--- src/rtl/fb_access_arbiter.sv ---
// Framebuffer access arbiter: serialises draw-engine (client 0) and
// scanout (client 1) accesses onto a single framebuffer port using
// round-robin arbitration, coordinate rejection and a BUSY timeout.
module fb_access_arbiter #(
  parameter int TIMEOUT_CYCLES = 32
) (
  input  logic       clk,
  input  logic       rst,
  input  logic       c0_req,
  input  logic       c0_wr,
  input  logic [7:0] c0_x,
  input  logic [7:0] c0_y,
  input  logic [7:0] c0_din,
  input  logic       c0_mode,
  output logic       c0_ack,
  output logic       c0_err,
  output logic [7:0] c0_rdata,
  input  logic       c1_req,
  input  logic [7:0] c1_x,
  input  logic [7:0] c1_y,
  input  logic       c1_mode,
  output logic       c1_ack,
  output logic       c1_err,
  output logic [7:0] c1_rdata,
  output logic       fb_we,
  output logic       fb_re,
  output logic [7:0] fb_xpos,
  output logic [7:0] fb_ypos,
  output logic [7:0] fb_din,
  output logic       fb_r_mode,
  input  logic       fb_w_valid,
  input  logic       fb_r_valid,
  input  logic [7:0] fb_dout,
  output logic       busy,
  output logic       grant_id
);

  typedef enum logic [1:0] {IDLE, BUSY, RELEASE} state_t;

  // Counter value seen on the last permitted BUSY cycle.
  localparam logic [7:0] TMO_LAST = 8'(TIMEOUT_CYCLES - 1);

  state_t     state;
  logic       last_gnt;
  logic       cur_wr;
  logic [7:0] tmo_cnt;

  logic       sel;
  logic       g_wr;
  logic [7:0] g_x;
  logic [7:0] g_y;
  logic [7:0] g_din;
  logic       g_mode;
  logic       g_reject;
  logic       op_done;

  // Out-of-range window, column reads running off the bottom edge, and
  // unaligned horizontal accesses that would straddle the right edge.
  function automatic logic coord_reject(input logic wr, input logic [7:0] x,
                                        input logic [7:0] y, input logic mode);
    logic bad;
    bad = (x > 8'd127) || (y > 8'd63);
    if (!wr && mode && (y > 8'd56))
      bad = 1'b1;
    if ((x[2:0] != 3'd0) && (wr || !mode) && (x > 8'd120))
      bad = 1'b1;
    return bad;
  endfunction

  // Round-robin selection and mux of the selected client's command.
  always_comb begin
    sel      = 1'b0;
    if (c0_req && c1_req)
      sel = ~last_gnt;
    else if (!c0_req && c1_req)
      sel = 1'b1;
    g_wr     = sel ? 1'b0    : c0_wr;
    g_x      = sel ? c1_x    : c0_x;
    g_y      = sel ? c1_y    : c0_y;
    g_din    = sel ? 8'h00   : c0_din;
    g_mode   = sel ? c1_mode : c0_mode;
    g_reject = coord_reject(g_wr, g_x, g_y, g_mode);
    op_done  = cur_wr ? fb_w_valid : fb_r_valid;
  end

  // Arbiter FSM with registered framebuffer command and client responses.
  always_ff @(posedge clk) begin
    if (rst) begin
      state     <= IDLE;
      last_gnt  <= 1'b1;
      grant_id  <= 1'b0;
      cur_wr    <= 1'b0;
      tmo_cnt   <= 8'd0;
      busy      <= 1'b0;
      fb_we     <= 1'b0;
      fb_re     <= 1'b0;
      fb_xpos   <= 8'd0;
      fb_ypos   <= 8'd0;
      fb_din    <= 8'd0;
      fb_r_mode <= 1'b0;
      c0_ack    <= 1'b0;
      c0_err    <= 1'b0;
      c0_rdata  <= 8'd0;
      c1_ack    <= 1'b0;
      c1_err    <= 1'b0;
      c1_rdata  <= 8'd0;
    end else begin
      c0_ack <= 1'b0;
      c1_ack <= 1'b0;
      c0_err <= 1'b0;
      c1_err <= 1'b0;
      case (state)
        IDLE: begin
          if (c0_req || c1_req) begin
            grant_id  <= sel;
            last_gnt  <= sel;
            busy      <= 1'b1;
            cur_wr    <= g_wr;
            tmo_cnt   <= 8'd0;
            fb_xpos   <= g_x;
            fb_ypos   <= g_y;
            fb_din    <= g_wr ? g_din : 8'h00;
            fb_r_mode <= g_wr ? 1'b0 : g_mode;
            if (g_reject) begin
              state <= RELEASE;
              if (sel) begin
                c1_ack <= 1'b1;
                c1_err <= 1'b1;
              end else begin
                c0_ack <= 1'b1;
                c0_err <= 1'b1;
              end
            end else begin
              state <= BUSY;
              fb_we <= g_wr;
              fb_re <= ~g_wr;
            end
          end
        end
        BUSY: begin
          tmo_cnt <= tmo_cnt + 8'd1;
          if (op_done || (tmo_cnt == TMO_LAST)) begin
            state <= RELEASE;
            fb_we <= 1'b0;
            fb_re <= 1'b0;
            if (grant_id) begin
              c1_ack <= 1'b1;
              c1_err <= ~op_done;
              if (op_done && !cur_wr)
                c1_rdata <= fb_dout;
            end else begin
              c0_ack <= 1'b1;
              c0_err <= ~op_done;
              if (op_done && !cur_wr)
                c0_rdata <= fb_dout;
            end
          end
        end
        RELEASE: begin
          state <= IDLE;
          busy  <= 1'b0;
        end
        default: begin
          state <= IDLE;
          busy  <= 1'b0;
          fb_we <= 1'b0;
          fb_re <= 1'b0;
        end
      endcase
    end
  end

endmodule

--- config.mk ---
export PLATFORM = asap7
export DESIGN_NAME = fb_access_arbiter
export DESIGN_NICKNAME = d
export VERILOG_FILES = /design/src/rtl/fb_access_arbiter.sv
export SDC_FILE = /design/constraint.sdc
export NUM_CORES = 1
export LEC_CHECK = 0
export ABC_AREA = 1
export BUFFER_PORTS_ARGS = -buffer_cell BUFx2_ASAP7_75t_R
export CORE_ASPECT_RATIO = 0.9
export CORE_MARGIN = 2
export CORE_UTILIZATION = 40
export CORNER = BC
export CTS_CLUSTER_DIAMETER = 8
export DETAILED_ROUTE_END_ITERATION = 10
export MAX_ROUTING_LAYER = M5
export RECOVER_POWER = 50
export SLEW_MARGIN = 20
export SYNTH_ARGS = -nofsm -noshare
export SYNTH_HDL_FRONTEND = slang
export SYNTH_SLANG_ARGS = --single-unit
export TNS_END_PERCENT = 20
--- constraint.sdc ---
# times in ps, capacitances in fF
create_clock -name clk -period 300 [get_ports clk]
set_input_delay 30 -clock clk [delete_from_list [all_inputs] [get_ports clk]]
set_output_delay 30 -clock clk [all_outputs]
set_load 1 [all_outputs]
# Word level (Yosys, flattened, before mapping)

Index checks and enable logic that the tools add are counted.

Add/sub/neg operators: 1
Magnitude comparators: 4
Equal/unequal tests: 6
Multiplexer cells: 45
Bitwise logic cells: 6
Reduce and logical (&&, ||, !) cells: 25

Operators by type and width:

| operator                                           | count |
|---|---|
| two-way mux 8 bit                                  | 5 |
| two-way mux 1 bit                                  | 28 |
| > comparator 8 x 6 -> 1 bit, second input constant | 2 |
| > comparator 8 x 7 -> 1 bit, second input constant | 2 |
| case mux 8 bit (2 select lines)                    | 1 |
| AND reduction 4 bit                                | 3 |
| case mux 1 bit (2 select lines)                    | 5 |
| adder 8 x 1 -> 8 bit, second input constant        | 1 |
| == test 8 x 5 -> 1 bit, second input constant      | 1 |
| AND reduction 2 bit                                | 4 |
| logical AND 1 bit                                  | 7 |
| two-way mux 2 bit                                  | 3 |
| != test 2 bit, second input constant               | 3 |
| inverter 1 bit                                     | 6 |
| case mux 1 bit (3 select lines)                    | 2 |
| zero test 1 bit                                    | 4 |
| logical OR 1 bit                                   | 4 |
| case mux 2 bit (2 select lines)                    | 1 |
| nonzero test 3 bit                                 | 1 |
| == test 2 x 1 -> 1 bit, second input constant      | 1 |
| == test 2 bit, second input constant               | 1 |
| zero test 2 bit                                    | 1 |
| nonzero test 2 bit                                 | 1 |

Bits in registers: 61
Input bits: 57
Output and inout port bits: 49
Logic and storage cells: 105

# Longest topological paths before layout

Gate-level depths: netlist (run 1).

Word-level depth: 13
Depth in mapped cells: 12
Gate-level depth less buffers: 11

# Least setup slack after synthesis (run 1)

Ideal clock, no wire load.

Kind: register -> register
Start: register tmo_cnt[0]
End: register c0_rdata[5]
Setup time: 15.0 ps
Arrival time: 203.4 ps
Path slack: 81.5 ps
Cell stages (with the launch flop): 10
Buffers on the path: 1
Clock period less this slack: 218.5 ps
Cell sequence: DFFHQNx1 -> NOR2x2 -> AND3x1 -> NAND2x2 -> OAI21x1 -> AND3x4 -> NAND2x2 -> BUFx6f -> AOI21x1 -> OA21x2

Longest elaborated chain between the ends: 3

Ends and longest elaborated chain:

| item                                 | line | source |
|---|---|---|
| start, declared                      | 46   | `logic [7:0] tmo_cnt;` |
| start signal, assigned               | 141  | `tmo_cnt <= tmo_cnt + 8'd1;` |
| == test 8 x 5 -> 1 bit               | 142  | `if (op_done \|\| (tmo_cnt == TMO_LAST)) begin` |
| logical OR 1 bit                     | 142  |  |
| AND reduction 4 bit (no source line) | n/a  |  |
| end signal, assigned                 | 155  | `c0_rdata <= fb_dout;` |
| end, declared                        | 17   | `output logic [7:0] c0_rdata,` |

Every way passes these cells.
A chain may end at the register's enable or synchronous reset.

# Worst setup path in the final report (run 1)

Start: register state[0]
End: register fb_din[7]

Longest elaborated chain between the ends: 2

Ends and longest elaborated chain:

| item                                 | line | source |
|---|---|---|
| start, declared                      | 43   | `state_t state;` |
| start signal, assigned               | 89   | `state <= IDLE;` |
| start signal, assigned               | 125  | `state <= RELEASE;` |
| start signal, assigned               | 134  | `state <= BUSY;` |
| zero test 2 bit                      | 112  | `case (state)` |
| AND reduction 2 bit (no source line) | n/a  |  |
| end signal, assigned                 | 122  | `fb_din <= g_wr ? g_din : 8'h00;` |
| end, declared                        | 29   | `output logic [7:0] fb_din,` |

Every way passes these cells.

==> metrics.md, run 1 <==
| Metric | Value |
|---|---|
| Antenna cells | 0 |
| DIE WIDTH | 15.6 um |
| RSZ-0062 raised after global routing | no |
| Net switching power | 0.000262 W |
| Critical Path RT | 344 ps |
| Largest net degree at the start of global routing | 32 |
| Yosys reg bits | 61 |
| Final HPWL from detailed placement | 830 um |
| I/O pins | 106 |
| H-tree levels | 3 |
| Worst-path clk slew | 17 ps |
| Fill cell count | 647 |
| CTS Buffer Depth | 2 |
| Synth top area cells | DFFHQNx1, NAND2x1, OA21x2 |
| Seq pwr share | 0.407 |
| Avg Cell Area, Syn | 0.121 sq um |
| Async set-reset flop share out of synthesis | 0 |
| I/O Buffers | 105 |
| Placed inst area | 56.8 sq um |
| Syn Inst Count | 398 |
| GR Util M4 | 0.0369 |
| Achievable Freq | 4.35 GHz |
| Clk sinks | 61 |
| Maximum VDD drop | 3710 uV |
| Pre-antenna DRT Iters | 4 |
| Post-synth top flop | DFFHQNx1 |
| Placed Cells | 565 |
| Path type of the worst setup path | register to register |
| Via density | 5.77 |
| Sw frac | 0.301 |
| Drt drc | 0 |
| Largest area contributor in the netlist | DFFHQNx1 |
| Worst-Skew Late Latency | 46 ps |
| Clk pwr share | 0.334 |
| Reg2reg setup slack | 70 ps |
| Worst Hold Depth | 5 |
| Drt total wl | 1060 um |
| Busiest layer in global routing | M2 |
| Worst Path Arrival | 274 ps |
| Worst-path fanout max | 20 |
| CP Launch Type | register |
| GRT M2 Usage | 0.129 |
| Slew Limit Fails | 0 |
| Sum Neg Setup Slack | 0 ps |
| Status | finished clean |
| Sequential share of the synthesized area | 0.369 |
| Final Setup Violations | 0 |
| Drt wl/cell | 1.79 um |
| CTS buffer count | 9 |
| Share of layout cells above drive strength 1 | 0.437 |
| Worst-margin pin slew | 161 ps |
| Synth cell types | 27 |
| Worst Hold End | fb_xpos[1]$_SDFFE_PP0P_ |
| Total power | 0.000871 W |
| Post-route non-filler standard cell count | 589 |
| M3 GRT Util | 0.0969 |
| HP Start | c1_x[1] |
| 1st-iter DRT viols | 65 |
| Vias in the first global route | 3378 |
| Final period utilization | 0.766 |
| Tot GR Track Use | 0.0766 |
| Skew final | 2.62 ps |
| Final GP Congestion | 0.579 |
| Total core area | 115 sq um |
| R2r endpoint | fb_din[7]$_SDFFE_PP0P_ |
| Post-route core utilization | 0.517 |
| Clock root cell | BUFx4 |
| DRT antenna net count | 0 |
| Row cnt | 37 |
| Starting density of the core | 0.419 |
| Mapped Area | 48.1 sq um |
| Max_cap viols | 0 |
| Area Growth Syn to Fin | 23.3% |
| Die Y | 14.4 um |
| Leak pwr | 36.3 nW |
| Yosys warns | 1 |
| HP Class | primary input to register |
| Global route overflow | 0 |
| Finished Cell Area | 59.4 sq um |
| CP Capture Type | register |
| Reg2Reg Depth | 7 |
| Nets | 567 |
| Combinational Power Share | 0.259 |
| Final hold vios | 0 |
| FF-to-FF Start | state[0]$_SDFFE_PP0P_ |
| CTS tree | built |
| Die footprint | 224 sq um |
| Syn nets | 455 |
| Pwr/cell area | 14700 nW/um^2 |
| Vias after detailed routing | 3401 |
| Pint | 0.000608 W |
| Top cell type's share of synthesized area | 0.369 |
| Post-CTS Setup Repair Bufs | 0 |
| First-pass GRT wire length | 1680 um |
| Max-slew headroom | 0.497 |
| Crit path time final | 230 ps |
## worst max-delay path, cell delays in order (launching register included)
cell and delay (ps):
DFFHQNx1 50, AND2x2 28, INVx1 20, NOR2x1 13, BUFx2 37, AND2x2 36, AO32x1 25, AND2x2 15
## through the flow
stage	worst slack, ps	hold WS [ps]
after global routing	62.0	7.94
after CTS	74.0	8.17
final	70.2	10.1
after floorplan	81.5	34.2
after detailed placement	72.5	36.0
after global placement	74.4	35.5
## registers in the layout, indices dropped and copies added (netlist names)
| signal | count |
|---|---|
| c0_rdata | 8 |
| c1_rdata | 8 |
| fb_din | 8 |
| fb_xpos | 8 |
| fb_ypos | 8 |
| tmo_cnt | 8 |
| state | 2 |
| busy | 1 |
| c0_ack | 1 |
| c0_err | 1 |
| c1_ack | 1 |
| c1_err | 1 |
| cur_wr | 1 |
| fb_r_mode | 1 |
| fb_re | 1 |
| fb_we | 1 |
| grant_id | 1 |
| last_gnt | 1 |
## what timing repair did
action,CTS,global route
resized for setup,0,0
hold endpoints to repair,16,0
hold buffers,8,0
## layer usage
metal  up-vias  wire [um]
M1        1471          -
M2        1717        447
M3         151        415
M4          62        122
M5           0         69
M6           0          0
M7           -          0
## final cells by class
| cell class | instances | area, sq um | share of cell area |
|---|---|---|---|
| Multi-Input combinational cell | 229 | 24.6 | 0.415 |
| Sequential cell | 61 | 17.8 | 0.300 |
| Timing Repair Buffer | 118 | 8.66 | 0.146 |
| Inverter | 91 | 4.04 | 0.0680 |
| Tap cell | 74 | 2.16 | 0.0363 |
| Clock buffer | 12 | 1.82 | 0.0307 |
| Clock inverter | 4 | 0.292 | 0.00491 |
## worst max-delay path by stage
stage                                 start                        to  slack, ps  cells after the start
finish                state[0]$_SDFFE_PP0P_    fb_din[7]$_SDFFE_PP0P_         70                      7
global route          state[0]$_SDFFE_PP0P_    fb_din[7]$_SDFFE_PP0P_         62                      7
CTS                   last_gnt$_SDFFE_PP1P_         c1_ack$_SDFF_PP0_         74                     12
detailed placement                   c0_req         c1_ack$_SDFF_PP0_         72                     13
global placement                     c0_req         c1_err$_SDFF_PP0_         74                     13
floorplan           tmo_cnt[0]$_SDFFE_PP0P_  c0_rdata[5]$_SDFFE_PP0P_         82                      9
## synth_stat cells, types with 8 or more instances
master    number
AO21x1        10
OA211x2        8
DFFHQNx1      61
NAND2x2       19
INVx1         87
OA21x2        42
NOR2x1        17
AND2x2        15
OAI21x1       12
NAND2x1       49
AOI21x1       30
BUFx2         12
AO32x1         8
## cell usage in the layout (no fill, tap or decap)
cell / netlist / layout
OA211x2: 8 / 8
NAND2x2: 19 / 18
AND3x4: 2 / 2
INVx3: 0 / 4
BUFx3: 1 / 4
OAI21x1: 12 / 12
NOR2x2: 1 / 1
NAND2x1: 49 / 50
INVx2: 4 / 4
AO22x1: 2 / 2
NAND3x1: 3 / 3
AOI21x1: 30 / 30
BUFx4: 0 / 9
BUFx2: 12 / 114
DFFHQNx1: 61 / 61
OA21x2: 42 / 42
NOR3x2: 1 / 1
AOI211x1: 3 / 3
AND2x2: 15 / 15
BUFx24: 0 / 1
AND3x1: 3 / 3
OR4x1: 2 / 2
INVx1: 87 / 87
AO32x1: 8 / 8
BUFx12: 0 / 2
NOR2x1: 17 / 17
AO21x1: 10 / 10
NOR3x1: 2 / 2
## logic make-up (layout without fill, tap and decap cells)
| family | Yosys count | in the layout | synth area share |
|---|---|---|---|
| AOI/OAI and AO/OA | 115 | 115 | 0.264 |
| and+or+nand+nor | 114 | 114 | 0.249 |
| buffers and inverters | 108 | 225 | 0.118 |
| DFF | 61 | 61 | 0.369 |
## power by group through the flow
stage / combinational, W / sequential [W] / clock, W
2_1_floorplan: 0.000171 / 0.000364 / 0
3_3_place_gp: 0.000225 / 0.000365 / 0
3_5_place_dp: 0.000226 / 0.000365 / 0
4_1_cts: 0.000229 / 0.000354 / 0.000295
5_1_grt: 0.000239 / 0.000355 / 0.000304
6_report: 0.000226 / 0.000354 / 0.000291
(Power assumes the default switching activity.)
==> inputs of run 2 (changes only) <==
==> constraint.sdc (replaced) <==
# times in ps, capacitances in fF
create_clock -name clk -period 225 [get_ports clk]
set_input_delay 22.5 -clock clk [delete_from_list [all_inputs] [get_ports clk]]
set_output_delay 22.5 -clock clk [all_outputs]
set_load 1 [all_outputs]
==> run 2 against run 1 <==
  * Wire length fell by 1.7%
  * Flip-flop and latch count did not move
  * Combinational power rose by 36%
  * Maximum frequency rose by 7.8%
  * Sequential share of layout area fell by 0.73 points
  * Final cell count rose by 1.4%
  * Clock power rose by 65%
  * Register-to-register slack got worse by 58 ps
  * Critical endpoint is now c0_err$_SDFF_PP0_
==> metrics.md, run 2 (synthesized netlist as in run 1, its figures left out) <==
| Metric | Value |
|---|---|
| Vias in the first global route | 3305 (-2.2%) |
| FF-to-FF Start | last_gnt$_SDFFE_PP1P_ |
| Clk pwr share | 0.381 (+0.047) |
| Worst Hold Depth | 3 (-2) |
| Starting density of the core | 0.419 (unchanged) |
| Register area | 17.8 sq um (unchanged) |
| Clk sinks | 61 (unchanged) |
| Row cnt | 37 (unchanged) |
| Tot GR Track Use | 0.0741 (-0.00244) |
| Drt wl/cell | 1.74 um (-3.0%) |
| Worst-path clk slew | 17 ps (about the same) |
| Max-slew headroom | 0.732 (+0.235) |
| HP Class | primary input to register |
| Area Growth Syn to Fin | 26.4% |
| WHS | 2.98 ps (-7.13 ps) |
| RSZ-0062 raised after global routing | no |
| Crit path time final | 213 ps (-16.6 ps) |
| DRT M2 WL | 415 um (-7.2%) |
| Start point of the critical path | last_gnt$_SDFFE_PP1P_ |
| Hold buffers post-CTS | 8 (unchanged) |
| CP Capture Type | register |
| Drt total wl | 1040 um (-1.7%) |
| I/O Buffers | 105 (unchanged) |
| Combinational Power Share | 0.245 (-0.014) |
| Final period utilization | 0.947 (+0.182) |
| Path type of the worst setup path | register to register |
| Post-route core utilization | 0.530 (+0.0129) |
| M4 routed WL | 146 um (+20%) |
| DRT antenna net count | 0 (unchanged) |
| Max_cap viols | 0 (unchanged) |
| M3 WL post-DR | 399 um (-3.9%) |
| Placed Cells | 573 (+1.4%) |
| Fill cell count | 636 (-1.7%) |
| CTS tree | built |
| Achievable Freq | 4.69 GHz (+7.8%) |
| Vias after detailed routing | 3466 (+1.9%) |
| Most frequent cells in the layout | BUFx2, INVx1, DFFHQNx1 |
| Seq pwr share | 0.375 (-0.032) |
| Commonest non-fill, non-tap cell in the layout | BUFx2 |
| Worst Path Arrival | 247 ps (-27 ps) |
| Die footprint | 224 sq um (unchanged) |
| Via density | 5.81 (+0.55%) |
| Drt drc | 0 (unchanged) |
| Area of the multi-input gates | 24.7 sq um (+0.24%) |
| Worst-Skew Late Latency | 46 ps (about the same) |
| Clock root cell | BUFx4 |
| Maximum VDD drop | 6530 uV (+76%) |
| Skew final | 2.72 ps (+0.103 ps) |
| Final GP Congestion | 0.579 (about the same) |
| Sw frac | 0.277 (-0.0245) |
| CTS Buffer Depth | 2 (unchanged) |
| CP Launch Type | register |
| Status | finished clean |
| Nets | 575 (+1.4%) |
| Final HPWL from detailed placement | 851 um (+2.4%) |
| Worst-margin pin slew | 85.8 ps (-75.3 ps) |
| HP Start | fb_dout[3] |
| Reg2Reg Depth | 11 (+4) |
| 1st-iter DRT viols | 49 (-25%) |
| Final hold vios | 0 (unchanged) |
| CTS buffer count | 9 (unchanged) |
| Die Y | 14.4 um (unchanged) |
| Share of layout cells above drive strength 1 | 0.447 (+0.0105) |
| Final Setup Violations | 0 (unchanged) |
| Leak pwr | 38.1 nW (+4.8%) |
| DIE WIDTH | 15.6 um (unchanged) |
| Total core area | 115 sq um (unchanged) |
| Sum Neg Setup Slack | 0 ps (unchanged) |
| First-pass GRT wire length | 1640 um (-2.6%) |
| Post-route non-filler standard cell count | 597 (+1.4%) |
| Global route overflow | 0 (unchanged) |
| Pre-antenna DRT Iters | 2 (-2) |
| Antenna cells | 0 (unchanged) |
| Net switching power | 0.000349 W (+33%) |
| Post-CTS Setup Repair Bufs | 0 (unchanged) |
| Reg2reg setup slack | 12 ps (-58 ps) |
| H-tree levels | 3 (unchanged) |
| Largest net degree at the start of global routing | 28 (-13%) |
| I/O pins | 106 (unchanged) |
| Post-CTS Resized | 0 (unchanged) |
| Slew Limit Fails | 0 (unchanged) |
| Pint | 0.000910 W (+50%) |
| Pwr/cell area | 20700 nW/um^2 (+41%) |
| Worst-path fanout max | 13 (-35%) |
| Critical Path RT | 259 ps (-85 ps) |
run 2: changes by cell type in the layout (fill, tap and decap cells not counted), sizes merged:
cell and change:
BUF +11, INV -3
run 2: cell type report:
type | count | area share
timing repair buffer | 126 | 0.156
inverter | 91 | 0.0663
tap | 74 | 0.0354
sequential | 61 | 0.292
clock buffer | 15 | 0.0429
multi-input combinational | 229 | 0.406
clock inverter | 1 | 0.00168
run 2: power by group through the flow:
stage               clock [W]  sequential (W)  combinational [W]
floorplan                   0        0.000485           0.000228
global placement            0        0.000486           0.000307
detailed placement          0        0.000486           0.000309
CTS                  0.000486        0.000471           0.000313
global route         0.000498        0.000473           0.000327
finish               0.000479        0.000471           0.000308
run 2: worst max-delay path: stages, from the launching register on:
cell and delay [ps]:
DFFHQNx1 45, INVx2 8, AOI21x1 13, BUFx6f 19, NAND2x1 11, NAND2x1 14, NOR3x1 19, INVx2 9
AOI21x1 12, NAND2x2 18, NAND2x2 10, AOI21x1 10
run 2: per-layer routing:
metal | GRT usage | vias up | part of all wire
M1 | - | 1487 | -
M2 | 0.122 | 1755 | 0.40
M3 | 0.0900 | 169 | 0.38
M4 | 0.0413 | 55 | 0.14
M5 | 0.0306 | 0 | 0.073
M6 | - | 0 | 0
M7 | - | - | 0
run 2: path summary, 6_finish.rpt:
| check | to |
|---|---|
| worst max-delay path | c0_err$_SDFF_PP0_ |
| worst min-delay path | c0_rdata[3]$_SDFFE_PP0P_ |
| worst max register to register | c0_err$_SDFF_PP0_ |
| worst min register to register | busy$_SDFFE_PP0P_ |
run 2: stage by stage:
stage               instance area (sq um)  power, W  setup WS [ps]
global route                         60.9   0.00130           2.83
floorplan                            48.1  0.000713           6.51
CTS                                  60.9   0.00127           14.5
finish                               60.9   0.00126           11.8
global placement                     57.6  0.000793           14.7
detailed placement                   57.6  0.000794           11.4
==> inputs of run 3 (changes only) <==
--- a/config.mk
+++ b/config.mk
@@ -5,7 +5,6 @@
 export SDC_FILE = /design/constraint.sdc
 export NUM_CORES = 1
 export LEC_CHECK = 0
-export ABC_AREA = 1
 export BUFFER_PORTS_ARGS = -buffer_cell BUFx2_ASAP7_75t_R
 export CORE_ASPECT_RATIO = 0.9
 export CORE_MARGIN = 2
@@ -14,7 +13,9 @@
 export CTS_CLUSTER_DIAMETER = 8
 export DETAILED_ROUTE_END_ITERATION = 10
 export MAX_ROUTING_LAYER = M5
+export PLACE_DENSITY = 0.65
 export RECOVER_POWER = 50
+export SETUP_SLACK_MARGIN = 5.0
 export SLEW_MARGIN = 20
 export SYNTH_ARGS = -nofsm -noshare
 export SYNTH_HDL_FRONTEND = slang
==> run 3 against run 2 <==
  * Clock power down 22%
  * Power down 15%
  * Via count increased by 2.7%
  * Sequential power shrank 3%
  * Synthesized area decreased by 6.3%
  * Register-to-register slack gained 6 ps
  * Worst hold slack lost 1.1 ps
  * Final cell count down 5.2%
  * Global-route usage rose by 0.54 points
  * Critical path depth shrank 6
  * Clock skew is 0.24 ps lower
  * Critical endpoint is now c0_ack$_SDFF_PP0_
  * Largest cell class unchanged
==> metrics.md, run 3 <==
| Metric | Value |
|---|---|
| Status | finished clean |
| First-pass GRT wire length | 1670 um (+2.0%) |
| FF-to-FF Start | last_gnt$_SDFFE_PP1P_ |
| Finished Cell Area | 56.7 sq um (-6.9%) |
| Share of layout cells above drive strength 1 | 0.516 (+0.0688) |
| Clk sinks | 61 (unchanged) |
| Max_cap viols | 0 (unchanged) |
| Reg2Reg Depth | 5 (-6) |
| DIE WIDTH | 15.2 um (-2.4%) |
| Worst-Skew Late Latency | 45 ps (about the same) |
| Final HPWL from detailed placement | 861 um (+1.2%) |
| Critical Path Max Stage Delay | 53 ps (+8 ps) |
| Sum Neg Setup Slack | 0 ps (unchanged) |
| Busiest layer in global routing | M2 |
| Crit-path cells | OAI21x1, OR4x1, AO32x1, OA211x2, OA21x2 |
| CTS tree | built |
| Placed inst area | 54.0 sq um (-6.2%) |
| Vias after detailed routing | 3560 (+2.7%) |
| H-tree levels | 3 (unchanged) |
| Largest net degree at the start of global routing | 36 (+29%) |
| CTS Buffer Depth | 2 (unchanged) |
| Crit path depth | 5 (-6) |
| Row cnt | 36 (-2.7%) |
| Skew final | 2.48 ps (-0.241 ps) |
| Worst-path fanout max | 12 (-1) |
| Worst-margin pin slew | 88.3 ps (+2.49 ps) |
| Critical Path Sink | c0_ack$_SDFF_PP0_ |
| Slew Limit Fails | 0 (unchanged) |
| WHS | 1.87 ps (-1.11 ps) |
| Final Setup Violations | 0 (unchanged) |
| Syn nets | 433 (-4.8%) |
| Final hold vios | 0 (unchanged) |
| Pwr/cell area | 18800 nW/um^2 (-9.0%) |
| Sequential share of the synthesized area | 0.394 (+0.0248) |
| Final period utilization | 0.921 (-0.0268) |
| GR Util M4 | 0.0366 (-0.00470) |
| DRT antenna net count | 0 (unchanged) |
| Antenna cells | 0 (unchanged) |
| Leak pwr | 36.8 nW (-3.4%) |
| Maximum VDD drop | 7960 uV (+22%) |
| Final GP Congestion | 0.605 (+4.6%) |
| CP Capture Type | register |
| M3 GRT Util | 0.0989 (+0.00888) |
| Global route overflow | 0 (unchanged) |
| Drt drc | 0 (unchanged) |
| R2r endpoint | c0_ack$_SDFF_PP0_ |
| Top delay family on crit path | compound AO/OA/AOI/OAI gates |
| Most frequent cells in the layout | BUFx2, INVx1, DFFHQNx1 |
| Drt wl/cell | 1.91 um (+9.9%) |
| Die Y | 14.1 um (-2.3%) |
| Yosys warns | 1 (unchanged) |
| Achievable Freq | 4.83 GHz (+2.9%) |
| Reg2reg setup slack | 18 ps (+6 ps) |
| Pre-antenna DRT Iters | 4 (+2) |
| Starting density of the core | 0.417 (-0.00177) |
| Via density | 6.29 (+8.3%) |
| I/O Buffers | 105 (unchanged) |
| RSZ-0062 raised after global routing | no |
| 1st-iter DRT viols | 73 (+49%) |
| Tot GR Track Use | 0.0796 (+0.00542) |
| Total core area | 108 sq um (-5.9%) |
| Commonest non-fill, non-tap cell in the layout | BUFx2 |
| Placed Cells | 541 (-5.6%) |
| Vias in the first global route | 3402 (+2.9%) |
| CP Launch Type | register |
| Area Growth Syn to Fin | 25.7% |
| Syn Inst Count | 376 (-5.5%) |
| Max-slew headroom | 0.724 (-0.00779) |
| Synth top area cells | DFFHQNx1, OA211x2, AND2x2 |
| Post-synth top cells | DFFHQNx1, INVx1, AND2x2 |
| Post-route non-filler standard cell count | 566 (-5.2%) |
| Async set-reset flop share out of synthesis | 0 (unchanged) |
| Start point of the critical path | last_gnt$_SDFFE_PP1P_ |
| Buf/Inv on CP | 0 (-3) |
| Synth cell types | 27 (unchanged) |
| Path type of the worst setup path | register to register |
| Critical Path RT | 267 ps (+8 ps) |
| Post-synth top flop | DFFHQNx1 |
| Yosys reg bits | 61 (unchanged) |
| GRT M2 Usage | 0.132 (+0.0101) |
| Die footprint | 214 sq um (-4.6%) |
| Total power | 0.00107 W (-15%) |
| Critical path's slowest cell | DFFHQNx1 |
| Post-CTS Resized | 0 (unchanged) |
| Clock root cell | BUFx4 |
| Top cell type's share of synthesized area | 0.394 (+0.0248) |
| Drt total wl | 1080 um (+4.1%) |
| CTS buffer count | 9 (unchanged) |
| Largest area contributor in the netlist | DFFHQNx1 |
| Worst Path Arrival | 250 ps (+2 ps) |
| HP Class | primary input to register |
| Mapped Area | 45.1 sq um (-6.3%) |
| I/O pins | 106 (unchanged) |
| Worst-path clk slew | 16 ps (about the same) |
| Avg Cell Area, Syn | 0.120 sq um (-0.82%) |
| Crit path time final | 207 ps (-6.02 ps) |
| Nets | 546 (-5.0%) |
-- run 3: changes by cell type after synthesis, moves of 5 or more --
cell and change:
NOR2x1 -11, INVx1 -26, AND2x2 +40, NAND2x1 -27, NAND2x2 -19, AO32x1 -5, AND3x1 +13, AO21x1 +11
OR3x1 +26, OAI21x1 -6, AOI21x1 -25, OA21x2 -34, OA211x2 +36, BUFx2 +8
-- run 3: through the flow --
| step | util | setup slack (ps) |
|---|---|---|
| 2_1_floorplan | - | 25.5 |
| 3_3_place_gp | 0.499 | 22.7 |
| 3_5_place_dp | 0.499 | 19.4 |
| 4_1_cts | 0.525 | 19.4 |
| 5_1_grt | 0.524 | 12.2 |
| 6_report | 0.524 | 17.8 |
-- run 3: tightest hold or removal path, cell delays in order --
cell	delay (ps)
BUFx2	10
BUFx2	19
AOI21x1	8
-- run 3: worst min-delay path by stage --
stage / startpoint / endpoint / slack (ps) / depth (start not counted)
after detailed placement: rst / tmo_cnt[1]$_SDFFE_PP0P_ / 40 / 2
after CTS: rst / tmo_cnt[7]$_SDFFE_PP0P_ / 1 / 3
after global routing: rst / tmo_cnt[7]$_SDFFE_PP0P_ / 0.06 / 3
final: rst / tmo_cnt[1]$_SDFFE_PP0P_ / 2 / 3
after global placement: rst / tmo_cnt[7]$_SDFFE_PP0P_ / 40 / 2
after floorplan: fb_dout[0] / c0_rdata[0]$_SDFFE_PP0P_ / 34 / 1
-- run 3: per-layer routing --
layer / vias up / routed length [um]
M7: - / 0
M6: 0 / 0
M5: 0 / 87
M4: 59 / 128
M3: 188 / 418
M2: 1827 / 445
M1: 1486 / -
-- run 3: cells by family (layout without fill, tap and decap cells) --
| group | count (synthesis) | in the layout | synth area share |
|---|---|---|---|
| simple gates | 137 | 137 | 0.272 |
| xor+xnor | 1 | 1 | 0.00356 |
| compound gates | 92 | 92 | 0.228 |
| flops | 61 | 61 | 0.394 |
| buf+inv | 85 | 203 | 0.101 |
-- run 3: report_power, final --
part           internal, W  switching, W
combinational     0.000124      0.000108
clock             0.000224      0.000152
sequential        0.000447     0.0000119
-- run 3: final cells by class --
type | instances | area [sq um]
flip-flops and latches | 61 | 17.8
clock inverters | 1 | 0.0729
clock buffers | 15 | 2.01
multi-input cells | 230 | 22.7
repair buffers | 125 | 9.23
well taps | 72 | 2.10
inverters | 62 | 2.74
fillers | 585 | 51.4
-- run 3: repair_timing --
action,4_1_cts,5_1_grt
hold endpoints to repair,21,0
hold buffers,9,0
setup buffers,0,0
